File: src/rtl/srv_icb_dec_buf.sv
// srv_icb_dec_buf: ICB ingress stage with address decode,
// command/response FIFOs and an outstanding-transaction limit.
module srv_icb_dec_buf #(
  parameter int G_DS_NUM    = 2,
  parameter int G_W_ADDR    = 32,
  parameter int G_W_DATA    = 32,
  parameter int G_CMD_DEPTH = 2,
  parameter int G_RSP_DEPTH = 2,
  parameter int G_MPX       = 2,
  parameter logic [G_W_ADDR-1:0] G_BASE [G_DS_NUM] =
    '{32'h0000_0000, 32'h1000_0000},
  parameter logic [G_W_ADDR-1:0] G_MASK [G_DS_NUM] =
    '{32'hF000_0000, 32'hF000_0000}
) (
  input  logic                  clk,
  input  logic                  reset_n,
  output logic                  active,
  output logic                  us_cmd_ready,
  input  logic                  us_cmd_valid,
  input  logic [G_W_ADDR-1:0]   us_cmd_addr,
  input  logic                  us_cmd_read,
  input  logic [G_W_DATA-1:0]   us_cmd_wdata,
  input  logic [G_W_DATA/8-1:0] us_cmd_wmask,
  input  logic                  us_resp_ready,
  output logic                  us_resp_valid,
  output logic [G_W_DATA-1:0]   us_resp_rdata,
  output logic                  us_resp_err,
  input  logic                  ds_cmd_ready,
  output logic                  ds_cmd_valid,
  output logic [G_DS_NUM-1:0]   ds_cmd_hit,
  output logic [G_W_ADDR-1:0]   ds_cmd_addr,
  output logic                  ds_cmd_read,
  output logic [G_W_DATA-1:0]   ds_cmd_wdata,
  output logic [G_W_DATA/8-1:0] ds_cmd_wmask,
  output logic                  ds_resp_ready,
  input  logic                  ds_resp_valid,
  input  logic [G_W_DATA-1:0]   ds_resp_rdata,
  input  logic                  ds_resp_err
);

  localparam int WM  = G_W_DATA / 8;
  localparam int CPW =
    (G_CMD_DEPTH > 1) ? $clog2(G_CMD_DEPTH) : 1;
  localparam int RPW =
    (G_RSP_DEPTH > 1) ? $clog2(G_RSP_DEPTH) : 1;
  localparam int CCW = $clog2(G_CMD_DEPTH + 1);
  localparam int RCW = $clog2(G_RSP_DEPTH + 1);
  localparam int OW  = $clog2(G_MPX + 1);

  localparam logic [CPW-1:0] CMD_LAST = CPW'(G_CMD_DEPTH - 1);
  localparam logic [RPW-1:0] RSP_LAST = RPW'(G_RSP_DEPTH - 1);
  localparam logic [CCW-1:0] CMD_FULL = CCW'(G_CMD_DEPTH);
  localparam logic [RCW-1:0] RSP_FULL = RCW'(G_RSP_DEPTH);
  localparam logic [OW-1:0]  OSD_MAX  = OW'(G_MPX);

  typedef struct packed {
    logic [G_DS_NUM-1:0] hit;
    logic [G_W_ADDR-1:0] addr;
    logic                read;
    logic [G_W_DATA-1:0] wdata;
    logic [WM-1:0]       wmask;
  } cmd_t;

  typedef struct packed {
    logic [G_W_DATA-1:0] rdata;
    logic                err;
  } rsp_t;

  cmd_t cmd_mem [G_CMD_DEPTH];
  rsp_t rsp_mem [G_RSP_DEPTH];
  cmd_t cmd_head;
  rsp_t rsp_head;

  logic [CPW-1:0] cmd_wp, cmd_rp;
  logic [RPW-1:0] rsp_wp, rsp_rp;
  logic [CCW-1:0] cmd_cnt;
  logic [RCW-1:0] rsp_cnt;
  logic [OW-1:0]  osd;
  logic           init;

  logic [G_DS_NUM-1:0] raw, hit;
  logic cmd_push, cmd_pop, rsp_push, rsp_pop;

  always_comb begin
    raw = '0;
    for (int k = 0; k < G_DS_NUM; k++)
      raw[k] = (us_cmd_addr & G_MASK[k]) == G_BASE[k];
  end

  // Lowest matching region wins on overlap.
  assign hit = raw & (~raw + 1'b1);

  assign cmd_push = us_cmd_valid & us_cmd_ready;
  assign cmd_pop  = ds_cmd_valid & ds_cmd_ready;
  assign rsp_push = ds_resp_valid & ds_resp_ready;
  assign rsp_pop  = us_resp_valid & us_resp_ready;

  always_ff @(posedge clk) begin
    if (!reset_n) begin
      init    <= 1'b0;
      cmd_wp  <= '0;
      cmd_rp  <= '0;
      cmd_cnt <= '0;
      rsp_wp  <= '0;
      rsp_rp  <= '0;
      rsp_cnt <= '0;
      osd     <= '0;
    end else begin
      init <= 1'b1;
      if (cmd_push)
        cmd_wp <= (cmd_wp == CMD_LAST) ? '0 : cmd_wp + 1'b1;
      if (cmd_pop)
        cmd_rp <= (cmd_rp == CMD_LAST) ? '0 : cmd_rp + 1'b1;
      if (cmd_push & ~cmd_pop)
        cmd_cnt <= cmd_cnt + 1'b1;
      else if (~cmd_push & cmd_pop)
        cmd_cnt <= cmd_cnt - 1'b1;
      if (rsp_push)
        rsp_wp <= (rsp_wp == RSP_LAST) ? '0 : rsp_wp + 1'b1;
      if (rsp_pop)
        rsp_rp <= (rsp_rp == RSP_LAST) ? '0 : rsp_rp + 1'b1;
      if (rsp_push & ~rsp_pop)
        rsp_cnt <= rsp_cnt + 1'b1;
      else if (~rsp_push & rsp_pop)
        rsp_cnt <= rsp_cnt - 1'b1;
      // Stray responses with nothing outstanding do not underflow.
      if (cmd_pop & ~rsp_push)
        osd <= osd + 1'b1;
      else if (~cmd_pop & rsp_push & (osd != '0))
        osd <= osd - 1'b1;
    end
  end

  always_ff @(posedge clk) begin
    if (cmd_push)
      cmd_mem[cmd_wp] <= {hit, us_cmd_addr, us_cmd_read,
                          us_cmd_wdata, us_cmd_wmask};
    if (rsp_push)
      rsp_mem[rsp_wp] <= {ds_resp_rdata, ds_resp_err};
  end

  assign cmd_head = cmd_mem[cmd_rp];
  assign rsp_head = rsp_mem[rsp_rp];

  assign us_cmd_ready  = init & (cmd_cnt != CMD_FULL);
  assign ds_cmd_valid  = (cmd_cnt != '0) & (osd != OSD_MAX);
  assign ds_resp_ready = init & (rsp_cnt != RSP_FULL);
  assign us_resp_valid = (rsp_cnt != '0);
  assign active = (cmd_cnt != '0) | (rsp_cnt != '0) |
                  (osd != '0);

  assign ds_cmd_hit    = cmd_head.hit;
  assign ds_cmd_addr   = cmd_head.addr;
  assign ds_cmd_read   = cmd_head.read;
  assign ds_cmd_wdata  = cmd_head.wdata;
  assign ds_cmd_wmask  = cmd_head.wmask;
  assign us_resp_rdata = rsp_head.rdata;
  assign us_resp_err   = rsp_head.err;

endmodule

File: config.mk
export PLATFORM = asap7
export DESIGN_NAME = srv_icb_dec_buf
export DESIGN_NICKNAME = d
export VERILOG_FILES = /design/src/rtl/srv_icb_dec_buf.sv
export SDC_FILE = /design/constraint.sdc
export NUM_CORES = 1
export LEC_CHECK = 0
export BUFFER_PORTS_ARGS = -buffer_cell BUFx2_ASAP7_75t_R
export CORE_MARGIN = 3
export CORE_UTILIZATION = 35
export CORNER = BC
export DETAILED_ROUTE_END_ITERATION = 8
export SLEW_MARGIN = 40
export SYNTH_ARGS = -nofsm -noshare
export SYNTH_HDL_FRONTEND = slang
export SYNTH_SLANG_ARGS = --single-unit
export TNS_END_PERCENT = 5
File: constraint.sdc
# times in ps, capacitances in fF
create_clock -name clk -period 240 [get_ports clk]
set_input_delay 12 -clock clk [delete_from_list [all_inputs] [get_ports clk]]
set_output_delay 12 -clock clk [all_outputs]
set_load 5 [all_outputs]
-- Yosys cells after proc, flatten, opt, wreduce, memory -nomap -nowiden
Memory sizes are Yosys's and may differ from the RTL's. A register that Yosys moved wholly into a read port is not among the register bits.
Index checks and enable logic that the tools add are counted.
- input bits: 108
- ROM bits: 0
- memories kept: 2
- latch bits: 0
- bits in registers: 11
- logic and storage cells: 73
- bits in writable memories: 208
- output and inout port bits: 109
- divide/modulo/power cells: 0
- muxes and demuxes: 19
- magnitude comparators: 0
- $mul: 0
- equal/unequal tests: 4
- bitwise operators: 22
- add/sub/neg operators: 11
- shifts and indexed selects: 0
- reductions and logical operators: 7
- memories (name ; words ; bits a word ; rd ports ; clocked after Yosys merged registers in ; wr ports ; line ; RTL):
    cmd_mem ; 2 ; 71 ; 1 ; 1 ; 1 ; 69 ; cmd_t cmd_mem [G_CMD_DEPTH];
    rsp_mem ; 2 ; 33 ; 1 ; 1 ; 1 ; 70 ; rsp_t rsp_mem [G_RSP_DEPTH];
- operator list (cell ; count):
    $logic_not 32->1 ; 1
    $and 1x1->1 ; 14
    $mux 1 ; 13
    $mux 2 ; 6
    $reduce_bool 2->1 ; 6
    $add 2x1->2 const B ; 4
    $ne 2x2->1 const B ; 3
    $sub 2x1->2 const B ; 3
    $add 1x1->1 const B ; 4
    $eq 4x1->1 const B ; 1
    $not 1->1 ; 4
    $and 2x2->2 ; 1
    $not 2->2 ; 1
    $or 1x1->1 ; 2

-- Depth between registers and ports, before layout
Gate-level depths: netlist (run 1).
- depth in word-level cells: 8
- depth in mapped cells: 8
- mapped depth without buffers: 4

-- Least setup slack after synthesis (run 1)
Ideal clock, no wire load.
- path kind: reg2reg
- start point: register init
- end point: memory cmd_mem[1][61] in the netlist's numbering
- required time: 225.0 ps
- cell stages (with the launch flop): 7
- period minus slack after synthesis: 178.2 ps
- slack: 61.8 ps
- arrival: 163.2 ps
- library setup time: 15.0 ps
- cell sequence: DFFHQNx1 INVx3 OA211x2 BUFx6f NAND2x2 BUFx6f AO21x2
- word-level cells in the longest chain between the ends: 4
- RTL lines (item ; line ; RTL):
    start: declaration ; 79 ; logic init;
    start signal: assignment ; 100 ; init <= 1'b0;
    start signal: assignment ; 109 ; init <= 1'b1;
    $and 1x1->1 ; 145 ; assign us_cmd_ready = init & (cmd_cnt != CMD_FULL);
    $and 1x1->1 ; 93 ; assign cmd_push = us_cmd_valid & us_cmd_ready;
    $mux 1 ; 135 ; if (cmd_push)
    $mux 1 (not written as such) ; 136 ; cmd_mem[cmd_wp] <= {hit, us_cmd_addr, us_cmd_read,
    end: declaration ; 69 ;
No other way between the ends.

==> results of run 1 <==
state kept, by name, indices dropped and copies added, names as in the netlist, named ones only:
register / flops
cmd_mem: 142
osd: 2
cmd_rp: 1
rsp_wp: 1
cmd_wp: 1
init: 1
cmd_cnt: 2
rsp_mem: 66
rsp_rp: 1
rsp_cnt: 2
stage by stage:
step                total power [uW]  worst slack [ps]  TNS (ps)  utilization  area [um^2]
floorplan                       3439             61.78         0            -        145.8
global placement                3775             38.16         0       0.3972        161.6
detailed placement              3781             34.76         0       0.3972        161.6
CTS                             5078            -6.048    -235.6       0.4662        189.6
global route                    5381            -9.737    -110.5       0.5135        208.9
finish                          5211             4.937         0       0.5135        208.9
critical path, stage by stage (launching register included):
cell and delay [ps]:
DFFHQNx3 51, BUFx12f 20, BUFx12f 18, NAND2x1 13, OA21x2 17, BUFx3 16
kinds of logic (layout without fill, tap and decap cells):
family                    count (synthesis)  after routing  synth area share
AOI/OAI and AO/OA                       435            435            0.3126
xor gates and xnor gates                  1              1          0.001100
buffers and inverters                   212            946           0.09298
and+or+nand+nor                         249            249            0.1514
DFF                                     221            221            0.4419
power by group through the flow:
stage,Combinational [uW],Sequential (uW),Clock (uW)
after detailed placement,1640,2150,0
final,1990,2100,1120
after floorplan,1310,2130,0
after global routing,2080,2120,1180
after global placement,1630,2140,0
after CTS,1840,2100,1130
per-layer routing:
layer	track usage	vias up
M1	-	5177
M2	0.1344	6748
M3	0.1169	695
M4	0.03701	165
M5	0.02486	0
M6	0	0
M7	0	-
layout make-up:
class                      count  area [um^2]  share of cell area
multi-input combinational    685        67.94              0.3253
sequential                   221        64.52              0.3089
timing repair buffer         787        60.84              0.2913
clock buffer                  40        5.905             0.02827
inverter                     118        5.234             0.02506
tap                          148        4.316             0.02066
clock inverter                 1       0.1166           0.0005584
Yosys cell counts, drive strengths merged, types with 4 or more instances:
library cell,number
AND3,80
OR3,34
OA21,149
AOI21,106
OA211,4
DFFHQN,221
NOR2,7
AO21,173
NAND2,109
AND2,6
INV,118
AND4,6
BUF,94
OR4,6
worst paths after layout:
check,startpoint,end,slack [ps],depth (start not counted)
worst max-delay path,flip-flop,ds_cmd_wdata[4],5,5
worst min register to register,cmd_mem[1][69],cmd_mem[1][69],36,1
worst min-delay path,ds_resp_valid,osd[1],7,6
worst max register to register,cmd_wp,cmd_mem[1][65],13,6
cell usage in the layout (no fill, tap or decap):
cell | Yosys | final
BUFx2 | 68 | 705
DFFHQNx1 | 221 | 217
OA21x2 | 149 | 149
AO21x2 | 128 | 128
INVx1 | 116 | 115
AOI21x1 | 106 | 106
NAND2x1 | 107 | 105
AND3x1 | 80 | 80
BUFx3 | 7 | 65
AO21x1 | 45 | 45
OR3x1 | 34 | 34
BUFx8 | 0 | 24
BUFx6f | 15 | 16
NOR2x1 | 7 | 7
BUFx4f | 0 | 7
AND2x2 | 6 | 6
OR4x1 | 6 | 6
AND4x1 | 6 | 6
BUFx12f | 1 | 6
NAND2x2 | 2 | 4
OA211x2 | 4 | 4
DFFHQNx2 | 0 | 3
BUFx4 | 2 | 3
INVx3 | 2 | 2
XNOR2x2 | 1 | 1
INVx2 | 0 | 1
AO211x2 | 1 | 1
AO221x1 | 1 | 1
OR2x2 | 1 | 1
AOI211x1 | 1 | 1
DFFHQNx3 | 0 | 1
INVx6 | 0 | 1
BUFx24 | 0 | 1
timing repair:
action | 4_1_cts | 5_1_grt
cloned | 0 | 1
hold buffers | 296 | 235
pin swaps | 0 | 1
endpoints found under the hold margin | 221 | 221
gates resized for setup | 10 | 74
setup buffers | 2 | 2
setup endpoints to repair | 93 | 68
==> flow_summary.ini, run 1 <==
[outcome]
outcome = completed

[power]
cellLeakagePower_uw = 0.1239
netSwitchingPower_uw = 1614
ir_worst_vdd_mv = 6.910
p_int_uw = 3597
comb_power_share = 0.382
sw_frac_of_total = 0.3098
power_frac_clock = 0.214
p_seq_frac = 0.403
powerDensity_nw_per_um2 = 24950

[critical_path]
path_class = reg -> out
crit_path_start_kind = flip-flop
arrival_ps = 223
cp.required_ps = 228
end_kind = primary output
worst-path-max-fanout = 24

[global_routing]
grt_pass1_vias = 10890
grt_pass1_wl_mm = 5.810
overflow = 0
grt_max_degree = 73
grt_util_all_layers = 0.06367

[synthesis]
syn_area_per_cell_um2 = 0.1304
yosysWarnings = 1
syn_inst = 1118
synth-main-ff-cell = DFFHQNx1
synth_seq_cells = 221
synth_area_leader_cell = DFFHQNx1
synth_cell_types = 27
yosysSeqAreaShare = 0.4419
synth_area_leaders = DFFHQNx1, OA21x2, AO21x2
syn_nets = 1226
synth_top_area_frac = 0.4419
async_flop_share = 0
netlist_area_um2 = 145.8

[clock_network]
cts_buffers = 27
cts.sinks = 221
cts_tree = done
clockBufferDepth = 3
clk_latency_ps = 76
htree_levels = 1
clk_pin_slew_ps = 12
cts_root_buf = BUFx4

[timing]
max_freq_ghz = 4.254
grt_setup_unrepaired = yes
worst_pin_slew_ps = 220.0
hold_viol = 0
slew_headroom = 0.3126
setup_viol = 0
skew_ps = 6.269
period_share = 0.9794
fin_crit_ps = 235.1
fin_hold_ws_ps = 7.242
drv_slew = 0

[placement]
portBuffers = 216
place.gp.congestion = 0.5354
place_inst = 1423
hpwl_mm = 2.580

[job]
maxCapViolCount = 0

[cells_and_area]
final_cells = 2000
diodes = 0
nets = 1948
fillerInstances = 1957
syn_to_final_growth_pct = 43.23
drive_above_1_share = 0.6096

[drt]
drt-initial-drc-count = 151
drt_pass1_iterations = 4
ant_nets = 0
viasPerCell = 6.393
drc = 0
wl_per_cell_um = 2.086
top_layer_used = M5
wl_m4_um = 499
vias = 12790
wl_m3_mm = 1.895
drt-m2-wl_mm = 1.529
totalWireLength_mm = 4.172

[floorplan]
die_w_um = 26.41
num_rows = 74
die_h_um = 26.41
start_util = 0.3585
dieArea_um2 = 697.6
ios = 217
core_area_um2 = 406.8

[hold_path]
hold_path_class = in -> reg
Power figures use the tool's default switching activity.
==> run 2: changes to the inputs <==
==> constraint.sdc (replaced) <==
# times in ps, capacitances in fF
create_clock -name clk -period 270 [get_ports clk]
set_input_delay 13.5 -clock clk [delete_from_list [all_inputs] [get_ports clk]]
set_output_delay 13.5 -clock clk [all_outputs]
set_load 1 [all_outputs]
==> run 2 against run 1 <==
Compared with the run above:
- critical path type is now reg -> reg
- critical path depth up 3
- first-iteration DRC count increased by 37%
- setup slack worse by 10 ps
- total power down 16%
- register-to-register slack lost 18 ps
- the flow now finishes with violations (negative setup slack)
==> flow_summary.ini, run 2 (synthesis gave the netlist of run 1 again) <==
[clock_network]
cts_root_buf = BUFx4
cts_buffers = 28
clk_latency_ps = 74
htree_levels = 1
cts_tree = done
clk_pin_slew_ps = 12
clockBufferDepth = 3
cts.sinks = 221

[cells_and_area]
diodes = 0
syn_to_final_growth_pct = 41.43
drive_above_1_share = 0.6055
final_cells = 1986
final_common_cell = BUFx2
largest_register = cmd_mem
post-route-util = 0.5071
reg.largest.list = cmd_mem x142, rsp_mem x66
final_cell_mix = BUFx2, DFFHQNx1, OA21x2
largest_reg_flops = 142
nets = 1932

[drt]
drt-initial-drc-count = 207
vias = 12770
drc = 0
totalWireLength_mm = 4.072
drt_pass1_iterations = 4
wl_per_cell_um = 2.050
ant_nets = 0
viasPerCell = 6.430

[placement]
place_inst = 1412
hpwl_mm = 2.524
portBuffers = 216
place.gp.congestion = 0.5387

[critical_path]
slowest_stage = DFFHQNx1
critPathLaunch = cmd_cnt[0]
path_class = reg -> reg
end_kind = flip-flop
path_buf_inv = 5
worstReg2RegStart = cmd_cnt[0]
reg2reg_setup_slack_ps = -5
arrival_ps = 342
worst-path-max-fanout = 53
max_stage_delay_ps = 59
r2r_end = cmd_mem[1][65]
path_cells = INVx3 -> OA211x2 -> BUFx6f -> BUFx6f -> AND3x1 -> BUFx2 -> AO21x2 -> BUFx2
cp.required_ps = 337
crit_family = buffers and inverters
reg2reg_depth = 8
crit_path_start_kind = flip-flop

[timing]
fin_crit_ps = 275.4
period_share = 1.020
drv_slew = 0
skew_ps = 4.656
hold_viol = 0
max_freq_ghz = 3.631
worst_pin_slew_ps = 137.0
grt_setup_unrepaired = no
finalWorstSetupSlack_ps = -5.377
slew_headroom = 0.5719
setup_viol = 1

[global_routing]
gr-usage-m2 = 0.1339
grt_pass1_wl_mm = 5.703
grt_util_all_layers = 0.06209
grt_pass1_vias = 10810
busiest_layer = M2
overflow = 0
grt_max_degree = 73
m3_usage = 0.1162
grt_use_m4 = 0.03181

[hold_path]
hold_path_class = in -> reg
min_to = rsp_cnt[0]
holdPathStages = 5
hp-start = ds_resp_valid

[power]
p_seq_frac = 0.428
sw_frac_of_total = 0.2752
power_frac_clock = 0.237
cellLeakagePower_uw = 0.1197
powerDensity_nw_per_um2 = 21290
p_int_uw = 3182
netSwitchingPower_uw = 1209
finalPower_uw = 4391
ir_worst_vdd_mv = 5.516
comb_power_share = 0.335

[outcome]
violations = negative setup slack
outcome = finished with violations

[floorplan]
dieArea_um2 = 697.6
die_h_um = 26.41
core_area_um2 = 406.8
num_rows = 74
start_util = 0.3585
ios = 217
die_w_um = 26.41

[job]
maxCapViolCount = 0
[run 2: area by class of cell]
type	instances	area (um^2)
inverters	118	5.234
clock buffers	43	6.371
well taps	148	4.316
multi-input cells	685	67.83
clock inverters	1	0.1166
repair buffers	770	57.85
fillers	2041	200.5
flip-flops and latches	221	64.53
[run 2: metrics by stage]
stage	hold slack, ps	TNS (ps)	setup WS (ps)	instance area (um^2)
global placement	30.30	0	48.84	160.8
global route	0.3149	0	0.3136	206.2
floorplan	4.302	0	91.78	145.8
detailed placement	30.36	0	47.83	160.8
CTS	-45.66	0	1.299	188.6
finish	5.315	-5.377	-5.377	206.2
[run 2: what timing repair did]
action                                  CTS  global route
hold buffers                            293           235
endpoints found under the hold margin   221           221
gates resized for setup                   0             1
setup buffers                             0             1
endpoints found under the setup margin    0            63
[run 2: routing by layer]
| layer | routed length, um | share of wire |
|---|---|---|
| M3 | 1860 | 0.46 |
| M6 | 0 | 0 |
| M5 | 227 | 0.056 |
| M7 | 0 | 0 |
| M4 | 475 | 0.12 |
| M2 | 1508 | 0.37 |
[run 2: worst max path at each step]
stage / end / slack, ps / cells after the start
2_1_floorplan: cmd_mem[1][61] / 92 / 6
3_3_place_gp: cmd_mem[0][67] / 49 / 6
3_5_place_dp: cmd_mem[0][67] / 48 / 6
4_1_cts: ds_cmd_wdata[7] / 1 / 4
5_1_grt: cmd_mem[1][65] / 0.3 / 8
6_report: cmd_mem[1][65] / -5 / 8
[run 2: worst register-to-register path: stages, from the launching register on]
cell	delay [ps]
DFFHQNx1	59
INVx3	11
OA211x2	32
BUFx6f	23
BUFx6f	78
AND3x1	22
BUFx2	13
AO21x2	17
BUFx2	14
[run 2: power by group through the flow]
stage	Combinational, uW	Clock, uW	Sequential, uW
after detailed placement	1210	0	1920
after global routing	1550	1100	1890
after global placement	1210	0	1920
after floorplan	936	0	1890
after CTS	1390	1060	1880
final	1470	1040	1880
==> run 3: changes to the inputs <==
- CORE_ASPECT_RATIO: unset -> 1.4
==> run 3 against run 2 <==
Compared with the run above:
- critical path depth decreased by 2
- first-iteration DRC count fell by 12%
- largest power group unchanged
- worst hold slack got worse by 3.7 ps
- cell area is 5.9% lower
- the flow now finishes without violations
- count of clock-buffer cells in the layout decreased by 24
==> flow_summary.ini, run 3 (synthesis gave the netlist of run 1 again) <==
[outcome]
outcome = completed

[critical_path]
worst-path-max-fanout = 67
arrival_ps = 307
path_class = reg -> reg
crit_path_start_kind = flip-flop
cp.required_ps = 321
reg2reg_setup_slack_ps = 14
end_kind = flip-flop

[cells_and_area]
drive_above_1_share = 0.5651
reg.largest.list = cmd_mem x142, rsp_mem x66
syn_to_final_growth_pct = 33.08
nets = 1769
diodes = 0
final_common_cell = BUFx2
largest_reg_flops = 142
final_cell_mix = BUFx2, DFFHQNx1, OA21x2
largest_register = cmd_mem

[timing]
skew_ps = 6.028
period_share = 0.9498
fin_crit_ps = 256.4
hold_viol = 0
drv_slew = 0
fin_hold_ws_ps = 1.625
grt_setup_unrepaired = no
max_freq_ghz = 3.900
fin_setup_tns_ps = 0
slew_headroom = 0.4120
setup_viol = 0
worst_pin_slew_ps = 188.2

[placement]
portBuffers = 216
hpwl_mm = 2.562
place.gp.congestion = 0.5452

[clock_network]
clockBufferDepth = 3
cts_tree = done
cts_root_buf = BUFx8
cts.sinks = 221
htree_levels = 1
cts_resized = 0
holdBufCountCts = 296
clk_pin_slew_ps = 17
postCtsSetupRepairBufs = 0
cts_buffers = 13
clk_latency_ps = 62

[drt]
wl_per_cell_um = 2.083
drt_pass1_iterations = 4
vias = 11730
ant_nets = 0
drc = 0
totalWireLength_mm = 3.839
drt-initial-drc-count = 182
viasPerCell = 6.366

[floorplan]
num_rows = 88
dieArea_um2 = 701.0
ios = 217
start_util = 0.3563
die_h_um = 30.15
core_area_um2 = 409.3
die_w_um = 23.25

[global_routing]
overflow = 0
grt_max_degree = 68
grt_pass1_wl_mm = 5.751
grt_util_all_layers = 0.06289
grt_pass1_vias = 10730

[power]
powerDensity_nw_per_um2 = 21710
ir_worst_vdd_mv = 5.971
cellLeakagePower_uw = 0.1113
finalPower_uw = 4213

[job]
maxCapViolCount = 0

[hold_path]
hold_path_class = in -> reg
## run 3: per-layer routing
layer  track usage  routed length [um]  part of all wire
M2          0.1340                1425              0.37
M3          0.1159                1678              0.44
M4         0.04190                 571              0.15
M5         0.01664                 164             0.043
M6               0                   0                 0
M7               0                   0                 0
## run 3: layout make-up
class                      instances  area [um^2]
sequential                       221        64.52
multi-input combinational        685        67.83
timing repair buffer             622        46.44
fill                            2047        215.2
clock inverter                     2       0.1895
clock buffer                      19        4.739
tap                              176        5.132
inverter                         118        5.234
## run 3: path summary, 6_finish.rpt
kind / from / to / depth (start not counted)
worst max-delay path: cmd_cnt[0] / cmd_mem[0][11] / 6
worst min-delay path: us_cmd_addr[28] / cmd_mem[1][69] / 5
worst max register to register: cmd_cnt[0] / cmd_mem[0][11] / 6
worst min register to register: cmd_mem[1][69] / cmd_mem[1][69] / 1
## run 3: stage by stage
stage,instances,instance area [um^2],utilization,setup WS (ps)
after floorplan,1118,145.8,-,91.78
after global placement,1443,161.5,0.3946,38.88
after detailed placement,1443,161.5,0.3946,38.24
after CTS,1760,188.0,0.4594,19.92
after global routing,1843,194.1,0.4742,10.34
final,1843,194.1,0.4742,13.56
## run 3: power by group
part / internal [uW] / switching [uW] / total, uW / leakage, uW
Sequential: 1710 / 162 / 1870 / 0.0345
Clock: 491 / 441 / 932 / 0.00477
Combinational: 843 / 569 / 1410 / 0.0721
## run 3: worst max-delay path, stage by stage, from the launching register on
cell and delay (ps):
DFFHQNx1 61, INVx3 11, OA211x2 37, BUFx6f 24, AOI21x1 24, AO21x2 17, BUFx2 13
